===== src/rtl/pe_packet_tx.sv =====
// PE packet network transmit source: queues burst requests in a FIFO and expands each
// request into `count` packets to consecutive node addresses carrying the same payload.
module pe_packet_tx #(
  parameter int unsigned NODE_W = 10,
  parameter int unsigned DATA_W = 32,
  parameter int unsigned CNT_W  = 8,
  parameter int unsigned DEPTH  = 8
) (
  input  logic                     clk,
  input  logic                     rst_n,
  input  logic                     req_valid,
  output logic                     req_ready,
  input  logic [NODE_W-1:0]        req_addr,
  input  logic [DATA_W-1:0]        req_data,
  input  logic [CNT_W-1:0]         req_count,
  output logic                     packet_out_valid,
  input  logic                     packet_out_ready,
  output logic [NODE_W+DATA_W-1:0] packet_out,
  output logic                     busy,
  output logic                     tx_done,
  output logic [15:0]              pkt_count
);

  localparam int unsigned AW = $clog2(DEPTH);
  localparam int unsigned PW = NODE_W + DATA_W;

  typedef struct packed {
    logic [NODE_W-1:0] addr;
    logic [DATA_W-1:0] data;
    logic [CNT_W-1:0]  count;
  } req_t;

  typedef enum logic {
    IDLE = 1'b0,
    SEND = 1'b1
  } state_t;

  // Request FIFO: pointers carry one extra wrap bit to tell full from empty.
  req_t          mem [DEPTH];
  logic [AW:0]   wr_ptr;
  logic [AW:0]   rd_ptr;
  logic          fifo_empty;
  logic          fifo_full;
  logic          push;
  logic          pop;
  req_t          head;
  req_t          wr_entry;

  assign fifo_empty = (wr_ptr == rd_ptr);
  assign fifo_full  = (wr_ptr[AW] != rd_ptr[AW]) && (wr_ptr[AW-1:0] == rd_ptr[AW-1:0]);
  assign req_ready  = !fifo_full;
  assign push       = req_valid && !fifo_full;
  assign head       = mem[rd_ptr[AW-1:0]];

  always_comb begin
    wr_entry       = '0;
    wr_entry.addr  = req_addr;
    wr_entry.data  = req_data;
    wr_entry.count = req_count;
  end

  // Storage needs no reset: the pointers define which entries are valid.
  always_ff @(posedge clk) begin
    if (push) begin
      mem[wr_ptr[AW-1:0]] <= wr_entry;
    end
  end

  always_ff @(posedge clk or negedge rst_n) begin
    if (!rst_n) begin
      wr_ptr <= '0;
      rd_ptr <= '0;
    end else begin
      if (push) wr_ptr <= wr_ptr + (AW+1)'(1);
      if (pop)  rd_ptr <= rd_ptr + (AW+1)'(1);
    end
  end

  // Burst expansion FSM
  state_t            state;
  state_t            state_nxt;
  logic [NODE_W-1:0] cur_addr;
  logic [NODE_W-1:0] cur_addr_nxt;
  logic [NODE_W-1:0] addr_inc;
  logic [DATA_W-1:0] cur_data;
  logic [DATA_W-1:0] cur_data_nxt;
  logic [CNT_W-1:0]  remaining;
  logic [CNT_W-1:0]  remaining_nxt;
  logic              valid_nxt;
  logic [PW-1:0]     packet_nxt;
  logic              done_nxt;
  logic [15:0]       pkt_count_nxt;

  assign addr_inc = cur_addr + NODE_W'(1);
  assign busy     = (state != IDLE) || !fifo_empty;

  always_ff @(posedge clk or negedge rst_n) begin
    if (!rst_n) begin
      state <= IDLE;
    end else begin
      state <= state_nxt;
    end
  end

  always_comb begin
    state_nxt     = state;
    pop           = 1'b0;
    cur_addr_nxt  = cur_addr;
    cur_data_nxt  = cur_data;
    remaining_nxt = remaining;
    valid_nxt     = packet_out_valid;
    packet_nxt    = packet_out;
    done_nxt      = 1'b0;
    pkt_count_nxt = pkt_count;
    case (state)
      IDLE: begin
        if (!fifo_empty) begin
          pop           = 1'b1;
          cur_addr_nxt  = head.addr;
          cur_data_nxt  = head.data;
          remaining_nxt = head.count;
          if (head.count == CNT_W'(0)) begin
            done_nxt = 1'b1;
          end else begin
            state_nxt  = SEND;
            valid_nxt  = 1'b1;
            packet_nxt = {head.addr, head.data};
          end
        end
      end
      SEND: begin
        // Output is held untouched while the network stalls.
        if (packet_out_ready) begin
          pkt_count_nxt = pkt_count + 16'd1;
          if (remaining == CNT_W'(1)) begin
            state_nxt     = IDLE;
            valid_nxt     = 1'b0;
            done_nxt      = 1'b1;
            remaining_nxt = '0;
          end else begin
            remaining_nxt = remaining - CNT_W'(1);
            cur_addr_nxt  = addr_inc;
            packet_nxt    = {addr_inc, cur_data};
          end
        end
      end
      default: state_nxt = IDLE;
    endcase
  end

  always_ff @(posedge clk or negedge rst_n) begin
    if (!rst_n) begin
      cur_addr         <= '0;
      cur_data         <= '0;
      remaining        <= '0;
      packet_out_valid <= 1'b0;
      packet_out       <= '0;
      tx_done          <= 1'b0;
      pkt_count        <= '0;
    end else begin
      cur_addr         <= cur_addr_nxt;
      cur_data         <= cur_data_nxt;
      remaining        <= remaining_nxt;
      packet_out_valid <= valid_nxt;
      packet_out       <= packet_nxt;
      tx_done          <= done_nxt;
      pkt_count        <= pkt_count_nxt;
    end
  end

endmodule


===== config.mk =====
export PLATFORM = asap7
export DESIGN_NAME = pe_packet_tx
export DESIGN_NICKNAME = d
export VERILOG_FILES = /design/src/rtl/pe_packet_tx.sv
export SDC_FILE = /design/constraint.sdc
export NUM_CORES = 1
export LEC_CHECK = 0
export BUFFER_PORTS_ARGS = -buffer_cell BUFx2_ASAP7_75t_R
export CORE_UTILIZATION = 25
export CORNER = TC
export DETAILED_ROUTE_END_ITERATION = 12
export PLACE_DENSITY_LB_ADDON = 0.05
export SKIP_CTS_REPAIR_TIMING = 1
export SYNTH_ARGS = -nofsm -noshare
export SYNTH_HDL_FRONTEND = slang
export SYNTH_SLANG_ARGS = --single-unit

===== constraint.sdc =====
# times in ps, capacitances in fF
create_clock -name clk -period 820 [get_ports clk]
set_input_delay 123 -clock clk [delete_from_list [all_inputs] [get_ports clk]]
set_output_delay 123 -clock clk [all_outputs]
set_load 5 [all_outputs]

==> impl_metrics.json, run 1 <==
{
  "status": "complete, no violations",
  "tightest_slew_ps": 314,
  "syn-cell-area_sq_um": 358,
  "ys_seq_area_share_pct": 45.1,
  "max_freq_mhz": 1710,
  "critPathLaunchType": "register",
  "crit_fanout": 56,
  "reg2reg_depth": 8,
  "initial_core_util_pct": 25.3,
  "p_leak_nw": 315,
  "port_buffers": 115,
  "cts-root-buf": "BUFx8",
  "wl_m2_mm": 4.43,
  "drc_errors": 0,
  "power_density_nw_per_um2": 8620,
  "row_count": 139,
  "worst_ep_arrival_time_ps": 670,
  "drive_gt1_share_pct": 20.1,
  "synthArstFlopShare_pct": 22.9,
  "synth_cell_types": 37,
  "wl_per_cell_um": 3.06,
  "dpl_cell_area_sq_um": 370,
  "fin_crit_ps": 585,
  "final_cells": 3219,
  "max_cap_violations": 0,
  "die_w_um": 39.9,
  "place_ws_ps": 236,
  "rsz0062_at_grt": "false",
  "areaGrowthSynthToFinish_pct": 7.36,
  "hp-class": "input pin to asynchronous set/reset pin",
  "fill_cells": 6290,
  "finalHoldViolCount": 0,
  "synth_top_area_cell": "DFFHQNx1",
  "ant_nets": 0,
  "cts_made_buffers": 35,
  "total_power_mw": 3.31,
  "first_global_vias": 21700,
  "period_share_pct": 71.4,
  "postSynthAreaPerCell_sq_um": 0.130,
  "endpoint_kind": "register",
  "grt_first_pass_wirelength_mm": 14.1,
  "fin_area_sq_um": 385,
  "wl_m3_mm": 4.62,
  "h-tree-depth": 2,
  "layout.nets": 2900,
  "synth_top_area_share_pct": 32.6,
  "drtPass1Iterations": 4,
  "ys_ff_latch": 519,
  "peakVddDrop_v": 0.00382,
  "drt-total-wl_mm": 9.87,
  "ys.warnings.count": 1,
  "syn_inst": 2751,
  "wl_m4_um": 590,
  "cts_tree": "done",
  "globalRouteTotalUtil_pct": 7.31,
  "tns_ps": 0,
  "dp_cells": 3156,
  "crit_type": "register to register",
  "grt_start_max_net_pins": 103,
  "hpwl_mm": 5.84,
  "maxSlewHeadroom_pct": 1.98,
  "viasPerCell": 7.46,
  "coreArea_sq_um": 1420,
  "drt_iter0_drc": 480,
  "crit_path_start": "rd_ptr[1]$_DFFE_PN0P_",
  "die_y_um": 39.9,
  "critPathCapture": "packet_out[16]$_DFFE_PN0P_",
  "ff2ff_setup_slack_ps": 235,
  "fin_worst_skew_ps": 9.17,
  "cts.path.max_buffers": 3,
  "finalSetupViolations": 0,
  "cts.clk_slew.worst_paths_ps": 16,
  "cp.required_ps": 904,
  "num_io_pins": 116,
  "slew_viol_final": 0,
  "reg2reg_from": "rd_ptr[1]$_DFFE_PN0P_",
  "globalRouteOverflowTotal": 0,
  "antenna_cells": 0,
  "num_vias": 24000,
  "gp_congestion": 0.526,
  "clock_latency_ps": 96,
  "die_area_sq_um": 1590,
  "synth_area_leaders": "DFFHQNx1 33%, DFFASRHQNx1 13%, AO21x1 12%",
  "layout_setup_ws_ps": 235,
  "clkSinkCount": 519,
  "synth_ff_type": "DFFHQNx1",
  "timing.rr.end": "packet_out[16]$_DFFE_PN0P_"
}
-- routing by layer --
layer  track usage (%)  up-vias  share of wire, %
M7                   0        -                 0
M6                   0        0                 0
M5                1.28        0               2.3
M4                1.76      127               6.0
M3                14.6      895                47
M2                18.0    13700                45
M1                   -     9288                 -
-- logic make-up (layout without fill, tap and decap cells) --
| group | after synthesis | after routing | synth area share [%] |
|---|---|---|---|
| compound gates | 830 | 830 | 23.3 |
| flops | 519 | 519 | 45.1 |
| buf+inv | 480 | 482 | 7.92 |
| simple gates | 892 | 892 | 22.4 |
| xor+xnor | 29 | 29 | 1.30 |
| other cells | 1 | 119 | 0.0122 |
-- layout by cell type, fill, tap and decap left out, types with 3 or more instances in the layout --
| cell type | count |
|---|---|
| AOI21x1 | 45 |
| XNOR2x2 | 25 |
| BUFx2 | 118 |
| BUFx6f | 13 |
| AO21x1 | 483 |
| BUFx16f | 30 |
| OAI21x1 | 14 |
| OA21x2 | 50 |
| TIEHIx1 | 119 |
| AOI211x1 | 7 |
| OA211x2 | 198 |
| DFFASRHQNx1 | 119 |
| BUFx8 | 5 |
| INVx3 | 4 |
| AOI22x1 | 8 |
| NAND2x1 | 212 |
| INVx2 | 4 |
| BUFx4f | 10 |
| AND5x1 | 6 |
| AND3x1 | 19 |
| INVx1 | 260 |
| XOR2x2 | 4 |
| OR2x2 | 10 |
| OR5x1 | 41 |
| BUFx3 | 24 |
| DFFHQNx1 | 400 |
| BUFx10 | 8 |
| AO22x1 | 12 |
| AND2x2 | 60 |
| OR3x1 | 89 |
| AO33x2 | 3 |
| AND4x1 | 38 |
| OR4x1 | 9 |
| NOR2x1 | 408 |
-- synth_stat cells (3+ instances only) --
library cell	instances
DFFHQNx1	400
OAI21x1	14
DFFASRHQNx1	119
OA21x2	50
AND5x1	6
OR2x2	10
AOI211x1	7
NAND2x1	212
AND3x1	19
AO21x1	483
NOR2x1	408
XOR2x2	4
AO33x2	3
AOI21x1	45
INVx1	263
OR4x1	9
BUFx3	12
BUFx12f	3
AND4x1	38
XNOR2x2	25
OR3x1	89
OR5x1	41
AO22x1	12
OA211x2	198
AOI22x1	8
BUFx2	196
AND2x2	60
BUFx6f	3
-- worst min path at each step --
stage	slack, ps	end	from
after floorplan	60	cur_addr[7]$_DFFE_PN0P_	cur_addr[7]$_DFFE_PN0P_
after global placement	63	cur_addr[7]$_DFFE_PN0P_	cur_addr[7]$_DFFE_PN0P_
after detailed placement	63	cur_addr[7]$_DFFE_PN0P_	cur_addr[7]$_DFFE_PN0P_
after CTS	36	pkt_count[15]$_DFFE_PN0P_	rst_n
after global routing	31	pkt_count[14]$_DFFE_PN0P_	rst_n
final	40	pkt_count[15]$_DFFE_PN0P_	rst_n
-- worst max-delay path, cell delays in order (launching register included) --
cell,delay [ps]
DFFASRHQNx1,62
BUFx3,81
XOR2x2,45
OR4x1,47
AND2x2,75
OAI21x1,123
BUFx6f,64
AOI21x1,17
OA211x2,38
-- power by group --
group	switching, mW	internal, mW
logic	0.511	0.573
clock network	0.290	0.338
registers	0.261	1.34
-- per-stage QoR --
stage / hold slack, ps / utilization (%)
6_report: 39.9 / 27.1
5_1_grt: 30.7 / 27.1
4_1_cts: 35.9 / 27.1
3_5_place_dp: 62.6 / 26.1
3_3_place_gp: 63.3 / 26.1
2_1_floorplan: 59.6 / -
-- state kept, by name, indices dropped and copies added (netlist names) --
signal and flops:
mem 400, packet_out 42, cur_data 32, pkt_count 16, cur_addr 10, remaining 8, rd_ptr 4, wr_ptr 4
packet_out_valid 1, state 1, tx_done 1
-- final cells by class --
type	count	area, sq um	share of cell area (%)
Clock inverter	7	0.933	0.243
Tap cell	348	10.1	2.64
Multi-Input combinational cell	1751	168	43.7
Tie cell	119	5.21	1.35
Timing Repair Buffer	156	13.6	3.53
Inverter	264	11.6	3.02
Sequential cell	519	162	42.1
Clock buffer	55	13.3	3.46
No activity file was read; power rests on OpenSTA's default activity.
==> run 2: changes to the inputs <==
==> constraint.sdc (replaced) <==
# times in ps, capacitances in fF
create_clock -name clk -period 491 [get_ports clk]
set_input_delay 73.65 -clock clk [delete_from_list [all_inputs] [get_ports clk]]
set_output_delay 73.65 -clock clk [all_outputs]
set_load 5 [all_outputs]
==> impl_metrics.json, run 2 (synthesis results as in run 1) <==
{
  "cts.path.max_buffers": 3,
  "finalSetupViolations": 0,
  "max_cap_violations": 0,
  "cts_tree": "done",
  "status": "complete, no violations",
  "layout.nets": 2944,
  "holdWs_ps": 9.39,
  "largest_reg_flops": 400,
  "drc_errors": 0,
  "peakVddDrop_v": 0.00395,
  "die_area_sq_um": 1590,
  "rsz0062_at_grt": "false",
  "antenna_cells": 0,
  "wl_per_cell_um": 3.09,
  "critPathLaunchType": "register",
  "drtPass1Iterations": 4,
  "port_buffers": 115,
  "place_ws_ps": 63.9,
  "total_power_mw": 5.58,
  "timing.rr.end": "packet_out[13]$_DFFE_PN0P_",
  "globalRouteOverflowTotal": 0,
  "clkSinkCount": 519,
  "clock_latency_ps": 99,
  "p_clk_share_pct": 19.3,
  "final_util_pct": 27.4,
  "switchingPower_mw": 1.78,
  "fin_worst_skew_ps": 10.1,
  "layout_setup_ws_ps": 46.9,
  "tightest_slew_ps": 255,
  "tns_ps": 0,
  "finalHoldViolCount": 0,
  "cts.clk_slew.worst_paths_ps": 16,
  "num_vias": 24400,
  "wl_m3_mm": 4.82,
  "switching_share_pct": 31.9,
  "period_share_pct": 90.4,
  "layout_commonest_cell": "AO21x1",
  "p_int_mw": 3.79,
  "row_count": 139,
  "endpoint_kind": "register",
  "final_cell_mix": "483 x AO21x1, 408 x NOR2x1, 400 x DFFHQNx1",
  "h-tree-depth": 2,
  "drt-total-wl_mm": 10.1,
  "fill_cells": 6255,
  "ff2ff_setup_slack_ps": 47,
  "globalRouteTotalUtil_pct": 7.47,
  "drt_iter0_drc": 466,
  "fin_crit_ps": 444,
  "areaGrowthSynthToFinish_pct": 8.55,
  "maxSlewHeadroom_pct": 20.2,
  "grt_first_pass_wirelength_mm": 14.3,
  "num_io_pins": 116,
  "worstHoldEndpoint": "mem[3][27]$_DFFE_PP_",
  "viasPerCell": 7.47,
  "worst_ep_arrival_time_ps": 519,
  "p_leak_nw": 321,
  "hpwl_mm": 6.09,
  "grt_start_max_net_pins": 98,
  "hold_path_depth": 2,
  "max_freq_mhz": 2250,
  "seqPwrFrac_pct": 47.9,
  "cts_made_buffers": 36,
  "wl_m2_mm": 4.53,
  "cts-root-buf": "BUFx8",
  "first_global_vias": 21800,
  "crit_fanout": 56,
  "die_y_um": 39.9,
  "min_from": "req_data[19]",
  "slew_viol_final": 0,
  "hp-class": "input pin to register",
  "power_density_nw_per_um2": 14300,
  "cp.required_ps": 566,
  "die_w_um": 39.9,
  "gp_congestion": 0.532,
  "wl_m4_um": 545,
  "initial_core_util_pct": 25.3,
  "p_comb_share_pct": 32.8,
  "reg2reg_from": "rd_ptr[0]$_DFFE_PN0P_",
  "crit_type": "register to register",
  "drive_gt1_share_pct": 21.3,
  "coreArea_sq_um": 1420,
  "reg2reg_depth": 8,
  "ant_nets": 0
}
==> run 2: cell count changes in the layout (fill, tap and decap cells not counted), sizes merged <==
cell  delta
BUF     +44
INV      +1
==> run 2: power by group through the flow <==
stage / Sequential (mW) / Combinational, mW / Clock, mW
after floorplan: 2.67 / 1.63 / 0
after global placement: 2.72 / 1.82 / 0
after detailed placement: 2.72 / 1.83 / 0
after CTS: 2.68 / 1.84 / 1.10
after global routing: 2.71 / 1.94 / 1.14
final: 2.67 / 1.83 / 1.07
==> run 2: per-layer routing <==
metal	vias to the layer above	track usage (%)	share of wire, %
M7	-	0	0
M6	0	0	0
M5	0	1.14	1.7
M4	128	1.55	5.4
M3	921	15.2	48
M2	13900	18.4	45
M1	9377	-	-
==> run 2: worst max-delay path by stage <==
stage,start,endpoint,slack (ps),depth (start not counted)
after floorplan,rd_ptr[1]$_DFFE_PN0P_,packet_out[17]$_DFFE_PN0P_,125,9
after global placement,rd_ptr[0]$_DFFE_PN0P_,packet_out[6]$_DFFE_PN0P_,59,8
after detailed placement,rd_ptr[0]$_DFFE_PN0P_,packet_out[14]$_DFFE_PN0P_,64,8
after CTS,rd_ptr[0]$_DFFE_PN0P_,req_ready,47,4
after global routing,rd_ptr[0]$_DFFE_PN0P_,packet_out[13]$_DFFE_PN0P_,31,8
final,rd_ptr[0]$_DFFE_PN0P_,packet_out[13]$_DFFE_PN0P_,47,8
==> run 2: per-stage QoR <==
| stage | cells | cell area, sq um |
|---|---|---|
| 2_1_floorplan | 2869 | 363 |
| 3_3_place_gp | 3177 | 372 |
| 3_5_place_dp | 3177 | 372 |
| 4_1_cts | 3241 | 387 |
| 5_1_grt | 3264 | 389 |
| 6_report | 3264 | 389 |
==> run 2: final cells by class <==
type	count	area, sq um	share of cell area [%]
timing repair buffer	199	17.4	4.46
tap	348	10.1	2.61
clock buffer	56	13.7	3.53
clock inverter	8	1.01	0.259
multi-input combinational	1751	168	43.2
inverter	264	11.6	2.98
sequential	519	162	41.6
tie	119	5.21	1.34
==> run 2: critical path, stage by stage, from the launching register on <==
cell         delay (ps)
DFFASRHQNx1          73
BUFx6f               41
BUFx6f               50
NAND2x1              17
AO33x2               46
AOI211x1             45
AND4x1               47
BUFx6f               29
OA211x2              41
==> run 3: changes to the inputs <==
--- a/config.mk
+++ b/config.mk
@@ -10,6 +10,7 @@
 export CORNER = TC
 export DETAILED_ROUTE_END_ITERATION = 12
 export PLACE_DENSITY_LB_ADDON = 0.05
+export RECOVER_POWER = 25
 export SKIP_CTS_REPAIR_TIMING = 1
 export SYNTH_ARGS = -nofsm -noshare
 export SYNTH_HDL_FRONTEND = slang
==> impl_metrics.json, run 3 (synthesis results as in run 1) <==
{
  "status": "complete, no violations",
  "crit_type": "register to register",
  "fin_area_sq_um": 389,
  "h-tree-depth": 2,
  "period_share_pct": 91.9,
  "cts-root-buf": "BUFx8",
  "clock_latency_ps": 99,
  "grt_first_pass_wirelength_mm": 14.3,
  "p_leak_nw": 321,
  "worst_ep_arrival_time_ps": 527,
  "die_w_um": 39.9,
  "hp-class": "input pin to register",
  "dpl_cell_area_sq_um": 372,
  "coreArea_sq_um": 1420,
  "antenna_cells": 0,
  "drt-total-wl_mm": 10.1,
  "cts_made_buffers": 36,
  "fin_worst_skew_ps": 9.96,
  "min_from": "req_data[19]",
  "gp_congestion": 0.532,
  "endpoint_kind": "register",
  "drt_iter0_drc": 471,
  "fill_cells": 6258,
  "drtPass1Iterations": 4,
  "peakVddDrop_v": 0.00395,
  "ant_nets": 0,
  "tightest_slew_ps": 273,
  "die_y_um": 39.9,
  "max_freq_mhz": 2220,
  "wl_per_cell_um": 3.08,
  "slew_viol_final": 0,
  "clkSinkCount": 519,
  "cp.required_ps": 567,
  "globalRouteTotalUtil_pct": 7.47,
  "layout_setup_ws_ps": 39.8,
  "reg2reg_depth": 7,
  "finalSetupViolations": 0,
  "drive_gt1_share_pct": 21.3,
  "max_cap_violations": 0,
  "rsz0062_at_grt": "false",
  "crit_fanout": 81,
  "largest_reg_flops": 400,
  "cts.path.max_buffers": 3,
  "layout_commonest_cell": "AO21x1",
  "reg2reg_from": "rd_ptr[0]$_DFFE_PN0P_",
  "areaGrowthSynthToFinish_pct": 8.52,
  "fin_crit_ps": 451,
  "hpwl_mm": 6.09,
  "row_count": 139,
  "cts_tree": "done",
  "maxSlewHeadroom_pct": 14.8,
  "finalHoldViolCount": 0,
  "first_global_vias": 21800,
  "globalRouteOverflowTotal": 0,
  "critPathLaunchType": "register",
  "num_io_pins": 116,
  "num_vias": 24400,
  "power_density_nw_per_um2": 14300,
  "layout.nets": 2944,
  "tns_ps": 0,
  "final_cell_mix": "483 x AO21x1, 408 x NOR2x1, 400 x DFFHQNx1",
  "port_buffers": 115,
  "grt_start_max_net_pins": 98,
  "place_ws_ps": 63.9,
  "hold_path_depth": 2,
  "cts.clk_slew.worst_paths_ps": 16,
  "die_area_sq_um": 1590,
  "initial_core_util_pct": 25.3,
  "crit_path_start": "rd_ptr[0]$_DFFE_PN0P_",
  "viasPerCell": 7.46,
  "drc_errors": 0
}
[run 3: cell count changes in the layout (fill, tap and decap cells not counted)]
cell	previous run	this run
BUFx2	143	146
BUFx4	2	1
BUFx6f	23	22
BUFx3	33	32
[run 3: worst paths after layout]
kind                       slack (ps)                         to
max                                40  packet_out[5]$_DFFE_PN0P_
min                                10       mem[3][27]$_DFFE_PP_
max reg2reg                        40  packet_out[5]$_DFFE_PN0P_
min reg2reg                        64    cur_addr[7]$_DFFE_PN0P_
max in group asynchronous         262   cur_data[23]$_DFFE_PN0P_
min in group asynchronous          23    cur_addr[0]$_DFFE_PN0P_
[run 3: metal layers]
metal / global-route usage [%] / wire length (um) / part of all wire (%)
M2: 18.4 / 4530 / 45
M3: 15.2 / 4810 / 48
M4: 1.55 / 548 / 5.4
M5: 1.14 / 177 / 1.8
M6: 0 / 0 / 0
M7: 0 / 0 / 0
[run 3: final cells by class]
cell class	count	area, sq um	share of cell area, %
tap	348	10.1	2.61
inverter	264	11.6	2.99
multi-input combinational	1751	168	43.2
tie	119	5.21	1.34
timing repair buffer	199	17.2	4.43
clock inverter	8	1.01	0.259
clock buffer	56	13.7	3.53
sequential	519	162	41.6
[run 3: per-stage QoR]
step | hold slack [ps] | utilization, % | total power [mW] | cells
after detailed placement | 64.1 | 26.3 | 4.54 | 3177
after floorplan | 52.5 | - | 4.29 | 2869
after global placement | 65.6 | 26.3 | 4.54 | 3177
after global routing | 0.00629 | 27.4 | 5.78 | 3264
after CTS | -25.0 | 27.3 | 5.61 | 3241
final | 9.56 | 27.4 | 5.57 | 3264
[run 3: critical path: stages, from the launching register on]
cell and delay, ps:
DFFASRHQNx1 75, BUFx6f 41, BUFx10 52, NAND2x1 49, OA211x2 34, OR3x1 19
AO21x1 27, OA211x2 30
[run 3: where the power goes]
part           switching, mW  internal, mW  leakage (nW)  total (mW)
clock network          0.490         0.583          21.9        1.07
registers              0.433          2.24           115        2.67
logic                  0.856         0.971           184        1.83
total                   1.78          3.79           321        5.57
